$ cat config.mk
export PLATFORM = ihp-sg13g2
export DESIGN_NAME = ysyx_23060184_lsu_axi
export DESIGN_NICKNAME = d
export VERILOG_FILES = /design/src/rtl/ysyx_23060184_lsu_axi_pkg.sv /design/src/rtl/ysyx_23060184_lsu_lane.sv /design/src/rtl/ysyx_23060184_lsu_axi.sv
export SDC_FILE = /design/constraint.sdc
export NUM_CORES = 1
export LEC_CHECK = 0
export BUFFER_PORTS_ARGS = -buffer_cell sg13g2_buf_2
export CAP_MARGIN = 0
export CORE_MARGIN = 22
export CORE_UTILIZATION = 40
export DETAILED_ROUTE_END_ITERATION = 7
export GPL_TIMING_DRIVEN = 0
export PLACE_DENSITY_LB_ADDON = 0.25
export SYNTH_ARGS = -nofsm -noshare
export SYNTH_HDL_FRONTEND = slang
export SYNTH_SLANG_ARGS = --single-unit
$ cat constraint.sdc
create_clock -name clk -period 1.8 [get_ports clk]
set_input_delay 0.36 -clock clk [delete_from_list [all_inputs] [get_ports clk]]
set_output_delay 0.36 -clock clk [all_outputs]
set_load 0.01 [all_outputs]
$ cat src/rtl/ysyx_23060184_lsu_axi_pkg.sv
// Shared widths, size/response encodings and FSM state type for the LSU AXI4-Lite master.
package ysyx_23060184_lsu_axi_pkg;
    localparam int DATA_WIDTH   = 32;
    localparam int WMASK_LENGTH = 4;
    localparam int ACERR_WIDTH  = 2;

    localparam logic [1:0] SZ_B = 2'b00;
    localparam logic [1:0] SZ_H = 2'b01;
    localparam logic [1:0] SZ_W = 2'b10;

    localparam logic [ACERR_WIDTH-1:0] RESP_OKAY = 2'b00;

    typedef enum logic [2:0] {
        ST_IDLE,
        ST_AR,
        ST_R,
        ST_AWW,
        ST_B,
        ST_RESP
    } lsu_state_e;
endpackage

$ cat src/rtl/ysyx_23060184_lsu_lane.sv
// Byte-lane steering: store strobe/data replication, load extract and extend, misalign detect.
module ysyx_23060184_lsu_lane
    import ysyx_23060184_lsu_axi_pkg::*;
(
    input  logic [1:0]              size,
    input  logic                    sign_ext,
    input  logic [1:0]              off,
    input  logic [DATA_WIDTH-1:0]   st_data,
    input  logic [DATA_WIDTH-1:0]   ld_raw,
    output logic [WMASK_LENGTH-1:0] wstrb,
    output logic [DATA_WIDTH-1:0]   wdata,
    output logic [DATA_WIDTH-1:0]   ld_data,
    output logic                    misalign
);
    logic [DATA_WIDTH-1:0] shifted;

    always_comb begin
        shifted  = ld_raw >> {off, 3'b000};
        wstrb    = 4'hF;
        wdata    = st_data;
        ld_data  = ld_raw;
        misalign = 1'b0;
        case (size)
            SZ_B: begin
                wstrb   = 4'b0001 << off;
                wdata   = {4{st_data[7:0]}};
                ld_data = {{24{sign_ext & shifted[7]}}, shifted[7:0]};
            end
            SZ_H: begin
                wstrb    = 4'b0011 << off;
                wdata    = {2{st_data[15:0]}};
                ld_data  = {{16{sign_ext & shifted[15]}}, shifted[15:0]};
                misalign = off[0];
            end
            SZ_W:    misalign = |off;
            default: misalign = 1'b1;  // size 11 is illegal
        endcase
    end
endmodule

$ cat src/rtl/ysyx_23060184_lsu_axi.sv
// LSU AXI4-Lite master: one outstanding load (AR/R) or store (AW+W/B), result held in RESP.
//  state   | meaning
//  IDLE    | accepting a request from EXU
//  AR      | read address presented
//  R       | waiting for read data
//  AWW     | write address and data presented, each retires on its own handshake
//  B       | waiting for write response
//  RESP    | result held for WBU until resp_ready
module ysyx_23060184_lsu_axi
    import ysyx_23060184_lsu_axi_pkg::*;
(
    input  logic                    clk,
    input  logic                    rstn,
    input  logic                    req_valid,
    output logic                    req_ready,
    input  logic                    req_wen,
    input  logic [1:0]              req_size,
    input  logic                    req_signed,
    input  logic [DATA_WIDTH-1:0]   req_addr,
    input  logic [DATA_WIDTH-1:0]   req_wdata,
    output logic                    resp_valid,
    input  logic                    resp_ready,
    output logic [DATA_WIDTH-1:0]   resp_rdata,
    output logic                    resp_err,
    output logic [DATA_WIDTH-1:0]   araddr,
    output logic                    arvalid,
    input  logic                    arready,
    input  logic [DATA_WIDTH-1:0]   rdata,
    input  logic [ACERR_WIDTH-1:0]  rresp,
    input  logic                    rvalid,
    output logic                    rready,
    output logic [DATA_WIDTH-1:0]   awaddr,
    output logic                    awvalid,
    input  logic                    awready,
    output logic [DATA_WIDTH-1:0]   wdata,
    output logic [WMASK_LENGTH-1:0] wstrb,
    output logic                    wvalid,
    input  logic                    wready,
    input  logic [ACERR_WIDTH-1:0]  bresp,
    input  logic                    bvalid,
    output logic                    bready
);
    lsu_state_e            state, state_nxt;
    logic                  wen_q, signed_q, aw_done, w_done;
    logic [1:0]            size_q;
    logic [DATA_WIDTH-1:0] addr_q, wdata_q, ld_data;
    logic                  misalign, is_idle, aw_fin, w_fin;

    assign is_idle = (state == ST_IDLE);
    assign aw_fin  = aw_done | (awvalid & awready);
    assign w_fin   = w_done | (wvalid & wready);
    assign araddr  = addr_q;
    assign awaddr  = addr_q;

    // In IDLE the lane checks the incoming request; afterwards it works on the captured one.
    ysyx_23060184_lsu_lane u_lane (
        .size     (is_idle ? req_size : size_q),
        .sign_ext (signed_q),
        .off      (is_idle ? req_addr[1:0] : addr_q[1:0]),
        .st_data  (wdata_q),
        .ld_raw   (rdata),
        .wstrb    (wstrb),
        .wdata    (wdata),
        .ld_data  (ld_data),
        .misalign (misalign)
    );

    always_ff @(posedge clk or negedge rstn) begin
        if (!rstn) state <= ST_IDLE;
        else       state <= state_nxt;
    end

    always_comb begin
        state_nxt  = state;
        req_ready  = 1'b0;
        arvalid    = 1'b0;
        rready     = 1'b0;
        awvalid    = 1'b0;
        wvalid     = 1'b0;
        bready     = 1'b0;
        resp_valid = 1'b0;
        case (state)
            ST_IDLE: begin
                req_ready = 1'b1;
                if (req_valid) state_nxt = misalign ? ST_RESP : (req_wen ? ST_AWW : ST_AR);
            end
            ST_AR: begin
                arvalid = 1'b1;
                if (arready) state_nxt = ST_R;
            end
            ST_R: begin
                rready = 1'b1;
                if (rvalid) state_nxt = ST_RESP;
            end
            ST_AWW: begin
                awvalid = ~aw_done;
                wvalid  = ~w_done;
                if (aw_fin && w_fin) state_nxt = ST_B;
            end
            ST_B: begin
                bready = 1'b1;
                if (bvalid) state_nxt = ST_RESP;
            end
            ST_RESP: begin
                resp_valid = 1'b1;
                if (resp_ready) state_nxt = ST_IDLE;
            end
            default: state_nxt = ST_IDLE;
        endcase
    end

    always_ff @(posedge clk or negedge rstn) begin
        if (!rstn) begin
            wen_q      <= 1'b0;
            signed_q   <= 1'b0;
            size_q     <= 2'b00;
            addr_q     <= '0;
            wdata_q    <= '0;
            aw_done    <= 1'b0;
            w_done     <= 1'b0;
            resp_err   <= 1'b0;
            resp_rdata <= '0;
        end else begin
            case (state)
                ST_IDLE: if (req_valid) begin
                    wen_q    <= req_wen;
                    signed_q <= req_signed;
                    size_q   <= req_size;
                    addr_q   <= req_addr;
                    wdata_q  <= req_wdata;
                    aw_done  <= 1'b0;
                    w_done   <= 1'b0;
                    if (misalign) begin
                        resp_err   <= 1'b1;
                        resp_rdata <= '0;
                    end
                end
                ST_R: if (rvalid) begin
                    resp_err   <= (rresp != RESP_OKAY);
                    resp_rdata <= (rresp != RESP_OKAY) ? '0 : ld_data;
                end
                ST_AWW: begin
                    if (awvalid && awready) aw_done <= 1'b1;
                    if (wvalid && wready)   w_done  <= 1'b1;
                end
                ST_B: if (bvalid) begin
                    resp_err   <= (bresp != RESP_OKAY);
                    resp_rdata <= '0;
                end
                default: ;
            endcase
        end
    end
endmodule
==> results.yml, run 1 <==
route:
  num_vias: 5135
  dr.pass1.iters: 4
  ant_nets: 0
  wl_per_cell_um: 33.60
  drc: 0
  viasPerCell: 5.842
  routed_wl_um: 29540
  drtIter0Drc: 358
power:
  p_sw_mw: 3.663
  power_mw: 12.66
  p_leak_nw: 813.3
  peakVddDrop_v: 0.007684
  internal_power_mw: 8.998
  swShare_pct: 28.93
  clkPwrFrac_pct: 16.2
  seqPwrFrac_pct: 38.9
  p_comb_share_pct: 44.9
  power_density_mw_per_mm2: 888.9
synthesis:
  synth_compound_area_share_pct: 8.635
  avgSynthCellArea_um2: 19.41
  synthMuxAreaShare_pct: 21.20
  syn_nets: 643
  synthDistinctLibCells: 31
  yosysWarnings: 1
  synth_seq_cells: 105
  synth_area_mm2: 0.01029
  netlist_instances: 530
  synth-seq-area-share_pct: 50.01
  synthSimpleGateAreaFrac_pct: 11.33
  synth_comb_area_leader: "multiplexers"
  synth_xor_area_share_pct: 0
sta:
  drv_fanout: 1
  fin_ws_ps: -71.17
  slew_headroom_pct: 88.94
  rsz0062_at_grt: "yes"
  whs_ps: 245.5
  finalCritPeriodShare_pct: 104.0
  worst_pin_slew_ps: 277.3
  fin_skew_ps: 2.477
  period_minus_slack_ps: 1871
  hold_viol: 0
  setup_viol: 18
  fmax_ghz: 0.5344
  finalMaxSlewViolations: 0
cells_and_area:
  area_growth_pct: 38.47
  fin_area_mm2: 0.01424
  post-route-util_pct: 56.13
  n_antenna_cell: 0
  nets: 987
  instances_no_fill: 879
  drive_gt1_share_pct: 37.43
flow_run:
  cap_violations: 0
setup_path:
  crit_top_cell: "buf_8"
  reg2reg_depth: 12
  critPathLaunchType: "register"
  critPathRequiredTime_ps: 1440
  path_delay_family: "buffers and inverters"
  timing.rr.start: "state[2]"
  critPathMaxFanout: 8
  cp_slowest_cell: "dfrbpq_2"
  r2r-end: "resp_rdata[14]"
  crit_buf_inv: 5
  cpPeakStageDelay_ps: 190
  worst-setup-path-type: "register to primary output"
  arrival_ps: 1510
  worst_setup_path_end_kind: "primary output"
  rrSetupSlack_ps: 110
  crit_path_cell_trace: "or3_1 -> buf_8 -> buf_8 -> mux2_2 -> buf_8 -> nor2_2 -> buf_8 -> mux2_1 -> buf_2"
status:
  status: "finished with violations"
  failed_checks: "fanout limit, setup timing"
floorplan:
  rows: 42
  num_io_pins: 253
  coreArea_mm2: 0.02538
  initial_core_util_pct: 40.53
  die_h_um: 204.4
  n_tap_cell: 0
  die_area_mm2: 0.04176
  die_x_um: 204.4
cts:
  insertion_delay_ps: 300
  path_clk_slew_ps: 30
  cts_made_buffers: 17
  ctsHoldBuffers: 0
  cts_tree: "done"
  htree_levels: 4
  clock_sinks: 105
  root_buffer: "buf_8"
  clockBufferDepth: 2
hold_path:
  hp-start: "req_wdata[0]"
  hold_class: "input port to register"
  min_to: "wdata_q[0]"
  worstHoldPathCells: 2
placement:
  gp_congestion: 0.6113
  place_area_mm2: 0.01291
  hpwl_um: 24120
  portBuffers: 250
  dp_cells: 829
global_route:
  top_usage_layer: "Metal2"
  grt_pass1_vias: 5497
  grt.metal4_usage_pct: 0.3191
  grt-ovfl-total: 0
  grt_pass1_wl_um: 42330
  grt_max_degree: 17
  globalRoutemetal2Util_pct: 22.54
  grt.total_usage_pct: 9.270
  grt_antenna_before_repair: 0
  grt_use_metal3_pct: 15.07
==> cell usage after synthesis (all sizes together) <==
cell type / number / area [um2]
and3: 3 / 38.10
nor2b: 5 / 45.36
or4: 2 / 29.03
inv: 19 / 105.2
o21ai: 28 / 254.0
nand3b: 14 / 177.8
buf: 83 / 802.0
a22oi: 25 / 271.2
a21oi: 20 / 181.4
nand4: 10 / 108.9
dfrbpq: 105 / 5144
nor3: 14 / 134.3
or3: 6 / 76.20
a221oi: 9 / 130.6
nand3: 8 / 72.58
mux4: 2 / 76.20
nor2: 10 / 72.58
nand2b: 19 / 172.4
and2: 4 / 36.29
a21o: 4 / 50.80
or2: 5 / 45.36
mux2: 116 / 2105
nand2: 17 / 123.4
nor4: 2 / 32.66
==> worst max-delay path by stage <==
stage / slack, ps / depth (start not counted) / from / to
floorplan: 220 / 8 / state[1] / wdata[24]
detailed placement: -720 / 13 / state[1] / wdata[26]
finish: -70 / 9 / state[1] / wdata[13]
global route: -160 / 9 / state[1] / wdata[9]
global placement: -140 / 1 / rstn / araddr[10]
CTS: -260 / 12 / state[1] / wdata[26]
==> cell type report <==
| type | count | area, um2 |
|---|---|---|
| buffer | 79 | 834.6 |
| clock buffer | 17 | 749.3 |
| clock inverter | 7 | 38.10 |
| fill | 1360 | 11130 |
| inverter | 19 | 105.2 |
| multi-input combinational | 323 | 4253 |
| sequential | 105 | 5149 |
| timing repair buffer | 329 | 3114 |
==> layer usage <==
| metal | vias up | wire length (um) |
|---|---|---|
| Metal1 | 2634 | - |
| Metal5 | - | 20 |
| Metal4 | 4 | 879 |
| Metal3 | 140 | 13340 |
| Metal2 | 2357 | 15300 |
==> cell families after synthesis <==
group	after synthesis
AO/OA/AOI/OAI	86
buffers and inverters	102
flip-flops	105
multiplexers	118
AND/OR/NAND/NOR	119
==> worst register-to-register path, stage by stage, from the launching register on <==
cell and delay [ps]:
dfrbpq_1 180, buf_2 90, buf_2 110, nand2b_2 130, nor4_2 170, buf_4 150
buf_2 120, and3_1 140, buf_2 110, buf_2 100, buf_4 120, a22oi_1 70
o21ai_1 60
==> registers in the layout, summed over array words and instances (netlist names) <==
register,count
araddr,32
aw_done,1
resp_err,1
resp_rdata,32
signed_q,1
size_q,2
state,3
w_done,1
wdata_q,32
==> power groups by stage <==
stage	Clock [mW]	Sequential, mW	Combinational (mW)
floorplan	0	4.93	2.91
global placement	0	4.92	4.88
detailed placement	0	4.95	5.08
CTS	2.08	4.93	5.51
global route	2.17	5.02	6.12
finish	2.05	4.93	5.68
==> through the flow <==
stage	setup WS [ps]	TNS, ps
3_3_place_gp	-143.8	-10450
3_5_place_dp	-717.4	-14760
6_report	-71.17	-944.0
2_1_floorplan	219.4	0
5_1_grt	-156.1	-3135
4_1_cts	-255.7	-5094
==> cell usage in the layout (no fill, tap or decap), drive strengths merged <==
| cell | instances |
|---|---|
| a21oi | 20 |
| nand3 | 8 |
| nand2 | 17 |
| nor2b | 5 |
| a21o | 4 |
| inv | 26 |
| nand4 | 10 |
| or3 | 6 |
| nor3 | 14 |
| or4 | 2 |
| nor4 | 2 |
| a22oi | 25 |
| mux4 | 2 |
| or2 | 5 |
| buf | 425 |
| and3 | 3 |
| mux2 | 116 |
| nand2b | 19 |
| nor2 | 10 |
| a221oi | 9 |
| o21ai | 28 |
| dfrbpq | 105 |
| and2 | 4 |
| nand3b | 14 |
==> timing repair <==
action                     4_1_cts  5_1_grt
pin swaps                        2        4
setup buffers                   18       15
setup endpoints to repair       97       50
gates resized for setup         40       29
Note: power is estimated with default switching activity, not from simulation.
==> inputs of run 2 (changes only) <==
- CORE_UTILIZATION: 40 -> 32
==> run 2 against run 1 <==
Effect of this change: the run still ends with fanout limit, setup timing unresolved; worst hold slack better by 3.2 ps; clock skew up 2.8 ps; cell count down 0.46%; flip-flop and latch count unchanged; final area down 0.37%; non-clock buffer count down 4; total power down 0.68%; highest routed layer is now Metal4.
==> results.yml, run 2 (synthesis results as in run 1) <==
status:
  status: "finished with violations"
  failed_checks: "fanout limit, setup timing"
setup_path:
  critPathLaunchType: "register"
  timing.rr.start: "state[1]"
  rrSetupSlack_ps: 110
  worst-setup-path-type: "register to primary output"
  endpoint: "wdata[13]"
  critPathRequiredTime_ps: 1440
  r2r-end: "resp_rdata[23]"
  critPathMaxFanout: 8
  cp-startpoint: "state[1]"
  worst_setup_path_end_kind: "primary output"
  arrival_ps: 1520
  reg2reg_depth: 12
floorplan:
  coreArea_mm2: 0.03181
  rows: 47
  die_h_um: 223.3
  initial_core_util_pct: 32.34
  num_io_pins: 253
  n_tap_cell: 0
  die_x_um: 223.3
  die_area_mm2: 0.04986
cells_and_area:
  final_common_cell: "buf_2"
  nets: 983
  layout_common_cells: "buf_2 (272), mux2_1 (113), buf_1 (107)"
  fin_area_mm2: 0.01419
  area_growth_pct: 37.96
  drive_gt1_share_pct: 37.26
  n_antenna_cell: 0
route:
  num_vias: 5043
  routed_wl_um: 30020
  drtIter0Drc: 196
  dr.pass1.iters: 4
  viasPerCell: 5.763
  drc: 0
  ant_nets: 0
  wl_per_cell_um: 34.30
cts:
  cts_tree: "done"
  root_buffer: "buf_8"
  cts_made_buffers: 17
  path_clk_slew_ps: 30
  htree_levels: 4
  clockBufferDepth: 2
  clock_sinks: 105
  ctsHoldBuffers: 0
  insertion_delay_ps: 300
global_route:
  grt_max_degree: 17
  grt_antenna_before_repair: 0
  grt_pass1_wl_um: 43460
  grt-ovfl-total: 0
  grt.total_usage_pct: 7.992
  grt_pass1_vias: 5502
power:
  power_mw: 12.57
  power_density_mw_per_mm2: 886.2
  peakVddDrop_v: 0.01098
  p_leak_nw: 1206
placement:
  place_area_mm2: 0.01289
  hpwl_um: 24400
  portBuffers: 250
  gp_congestion: 0.6101
  post-place-ws_ps: -726.5
sta:
  finalMaxSlewViolations: 0
  hold_viol: 0
  fmax_ghz: 0.5331
  rsz0062_at_grt: "yes"
  finalCritPeriodShare_pct: 104.2
  tns_ps: -1435
  slew_headroom_pct: 88.27
  period_minus_slack_ps: 1876
  fin_ws_ps: -75.73
  whs_ps: 248.7
  drv_fanout: 1
  fin_skew_ps: 5.317
  setup_viol: 24
  worst_pin_slew_ps: 294.2
flow_run:
  cap_violations: 0
hold_path:
  hp-start: "req_wdata[17]"
  hold_class: "input port to register"
==> run 2: area by class of cell <==
type | instances | area (um2)
timing repair buffer | 326 | 3055
fill | 1914 | 17620
buffer | 78 | 836.4
multi-input combinational | 323 | 4258
inverter | 19 | 105.2
clock buffer | 17 | 749.3
sequential | 105 | 5147
clock inverter | 7 | 38.10
==> run 2: what timing repair did <==
item / in CTS / in global routing
gates resized for setup: 46 / 23
gates cloned: 0 / 0
setup buffers: 24 / 9
pin swaps: 3 / 7
setup endpoints to repair: 107 / 51
==> run 2: worst max-delay path: stages, from the launching register on <==
cell      delay (ps)
dfrbpq_2         190
or3_1            170
buf_8             90
buf_1             80
buf_8             70
mux2_2           170
nor2_2            80
buf_8            110
mux2_1           160
buf_2             90
==> run 2: stage by stage <==
stage                     util [%]  instances
after detailed placement     40.54        827
after global routing         44.61        875
after CTS                    44.28        870
after global placement       39.47        780
final                        44.61        875
after floorplan                  -        530
==> run 2: how the worst min path moves through the flow <==
stage / end / slack, ps / cells after the start
finish: wdata_q[17] / 250 / 2
global route: wdata_q[17] / 210 / 2
CTS: wdata_q[17] / 210 / 2
detailed placement: resp_rdata[1] / 290 / 2
global placement: resp_rdata[1] / 290 / 2
floorplan: size_q[1] / 280 / 2
==> run 2: routing by layer <==
metal | wire, um | GRT usage, %
Metal5 | 0 | 0
Metal4 | 925 | 0.2893
Metal3 | 14290 | 13.45
Metal2 | 14800 | 18.82
==> run 2: report_power, final <==
part | internal (mW) | switching, mW
sequential | 4.49 | 0.420
combinational | 3.11 | 2.50
clock | 1.34 | 0.716
total | 8.94 | 3.63
==> inputs of run 3 (changes only) <==
- BUFFER_PORTS_ARGS: -buffer_cell sg13g2_buf_2 -> unset
- DONT_BUFFER_PORTS: unset -> 1
- clock period: 1.8 -> 1.85 ns (I/O delays scaled with it)
==> run 3 against run 2 <==
Effect of this change: total power shrank 12%; the run ends with fanout limit unresolved; core utilization fell by 7.9 points; global-route usage down 0.70 points.
==> results.yml, run 3 (synthesis results as in run 1) <==
cts:
  clock_sinks: 105
  root_buffer: "buf_8"
  htree_levels: 4
  cts_made_buffers: 17
  cts_tree: "done"
  path_clk_slew_ps: 30
  clockBufferDepth: 2
  insertion_delay_ps: 300
  ctsHoldBuffers: 0
route:
  drtIter0Drc: 227
  drc: 0
  metal2_length_um: 13940
  ant_nets: 0
  wl_per_cell_um: 45.76
  viasPerCell: 7.046
  num_vias: 4270
  dr.pass1.iters: 4
  dr_wl_metal4_um: 809
  wl_metal3_um: 12970
  routed_wl_um: 27730
floorplan:
  n_tap_cell: 0
  die_h_um: 223.3
  num_io_pins: 253
  rows: 47
  initial_core_util_pct: 32.34
  die_x_um: 223.3
  die_area_mm2: 0.04986
  coreArea_mm2: 0.03181
sta:
  drv_fanout: 1
  finalMaxSlewViolations: 0
  tns_ps: 0
  rsz0062_at_grt: "yes"
  setup_viol: 0
  fmax_ghz: 0.5482
  slew_headroom_pct: 88.06
  fin_ws_ps: 25.96
  finalCritPeriodShare_pct: 98.60
  fin_skew_ps: 5.871
  worst_pin_slew_ps: 299.4
  hold_viol: 0
  period_minus_slack_ps: 1824
placement:
  place_area_mm2: 0.01050
  dp_cells: 559
  gp_congestion: 0.6253
  post-place-ws_ps: -713.4
  hpwl_um: 22160
  portBuffers: 0
setup_path:
  critPathRequiredTime_ps: 1480
  crit_path_cell_trace: "or3_1 -> buf_8 -> buf_8 -> mux2_2 -> buf_8 -> nor2_2 -> buf_8 -> mux2_2"
  critPathLaunchType: "register"
  worst_setup_path_end_kind: "primary output"
  crit_top_cell: "buf_8"
  cp_slowest_cell: "mux2_2"
  worst-setup-path-type: "register to primary output"
  arrival_ps: 1450
  cpPeakStageDelay_ps: 200
  critPathMaxFanout: 8
cells_and_area:
  layout_common_cells: "dfrbpq_1 (103), mux2_1 (100), buf_1 (90)"
  n_antenna_cell: 0
  multi_input_area_mm2: 0.004273
  nets: 714
  fin_area_mm2: 0.01168
  final_common_cell: "dfrbpq_1"
  instances_no_fill: 606
  regArea_mm2: 0.005147
  drive_gt1_share_pct: 14.03
  area_growth_pct: 13.56
  fillers: 1981
power:
  power_density_mw_per_mm2: 948.3
  p_leak_nw: 1337
  power_mw: 11.08
  peakVddDrop_v: 0.008097
global_route:
  grt-ovfl-total: 0
  grt_pass1_vias: 4485
  grt_antenna_before_repair: 0
  grt_pass1_wl_um: 39060
  grt_max_degree: 106
  grt.total_usage_pct: 7.290
status:
  status: "finished with violations"
  failed_checks: "fanout limit"
flow_run:
  cap_violations: 0
hold_path:
  hold_class: "input port to asynchronous set/reset pin"
[run 3: changes by cell type in the layout (fill, tap and decap cells not counted), moves of 3 or more]
| cell | before | now |
|---|---|---|
| buf_1 | 107 | 90 |
| buf_16 | 22 | 19 |
| buf_2 | 272 | 23 |
| mux2_1 | 113 | 100 |
| mux2_2 | 3 | 16 |
[run 3: area by class of cell]
class	count	share of cell area, %
multi-input cells	323	36.58
plain buffers	77	6.648
clock inverters	7	0.3262
repair buffers	58	5.033
clock buffers	17	6.415
inverters	19	0.9320
flip-flops and latches	105	44.07
[run 3: worst max-delay path, delay by kind of cell, from the launching register on]
family	cells	cell delay, ps
AND/OR/NAND/NOR	2	230
buffers and inverters	4	360
flip-flops	1	190
multiplexers	2	360
[run 3: timing repair]
action	4_1_cts	5_1_grt
setup endpoints to repair	63	45
pin swaps	4	3
gates resized for setup	46	26
endpoints found under the hold margin	0	0
setup buffers	15	18
[run 3: worst paths after layout]
check,end,slack (ps),cells past startpoint,start
max,wdata[13],30,8,state[1]
min,resp_rdata[26],190,0,rstn
max reg2reg,resp_rdata[8],40,18,state[1]
min reg2reg,wdata_q[23],320,1,wdata_q[23]
max in group asynchronous,size_q[1],1590,0,rstn
min in group clk,araddr[22],190,1,req_addr[22]
[run 3: report_power, final]
group	total, mW	switching [mW]	internal [mW]
sequential	4.98	0.612	4.37
clock	2.00	0.689	1.31
combinational	4.10	1.97	2.13
[run 3: per-stage QoR]
stage,hold slack (ps),util (%)
finish,186.1,36.72
global route,150.2,36.72
CTS,160.0,36.55
detailed placement,302.1,33.00
global placement,299.8,32.34
floorplan,282.3,-
[run 3: per-layer routing]
| layer | vias up | part of all wire, % | global-route usage [%] |
|---|---|---|---|
| Metal5 | - | 0.047 | 0 |
| Metal1 | 2085 | - | - |
| Metal2 | 2060 | 50 | 17.39 |
| Metal4 | 4 | 2.9 | 0.2367 |
| Metal3 | 121 | 47 | 12.13 |
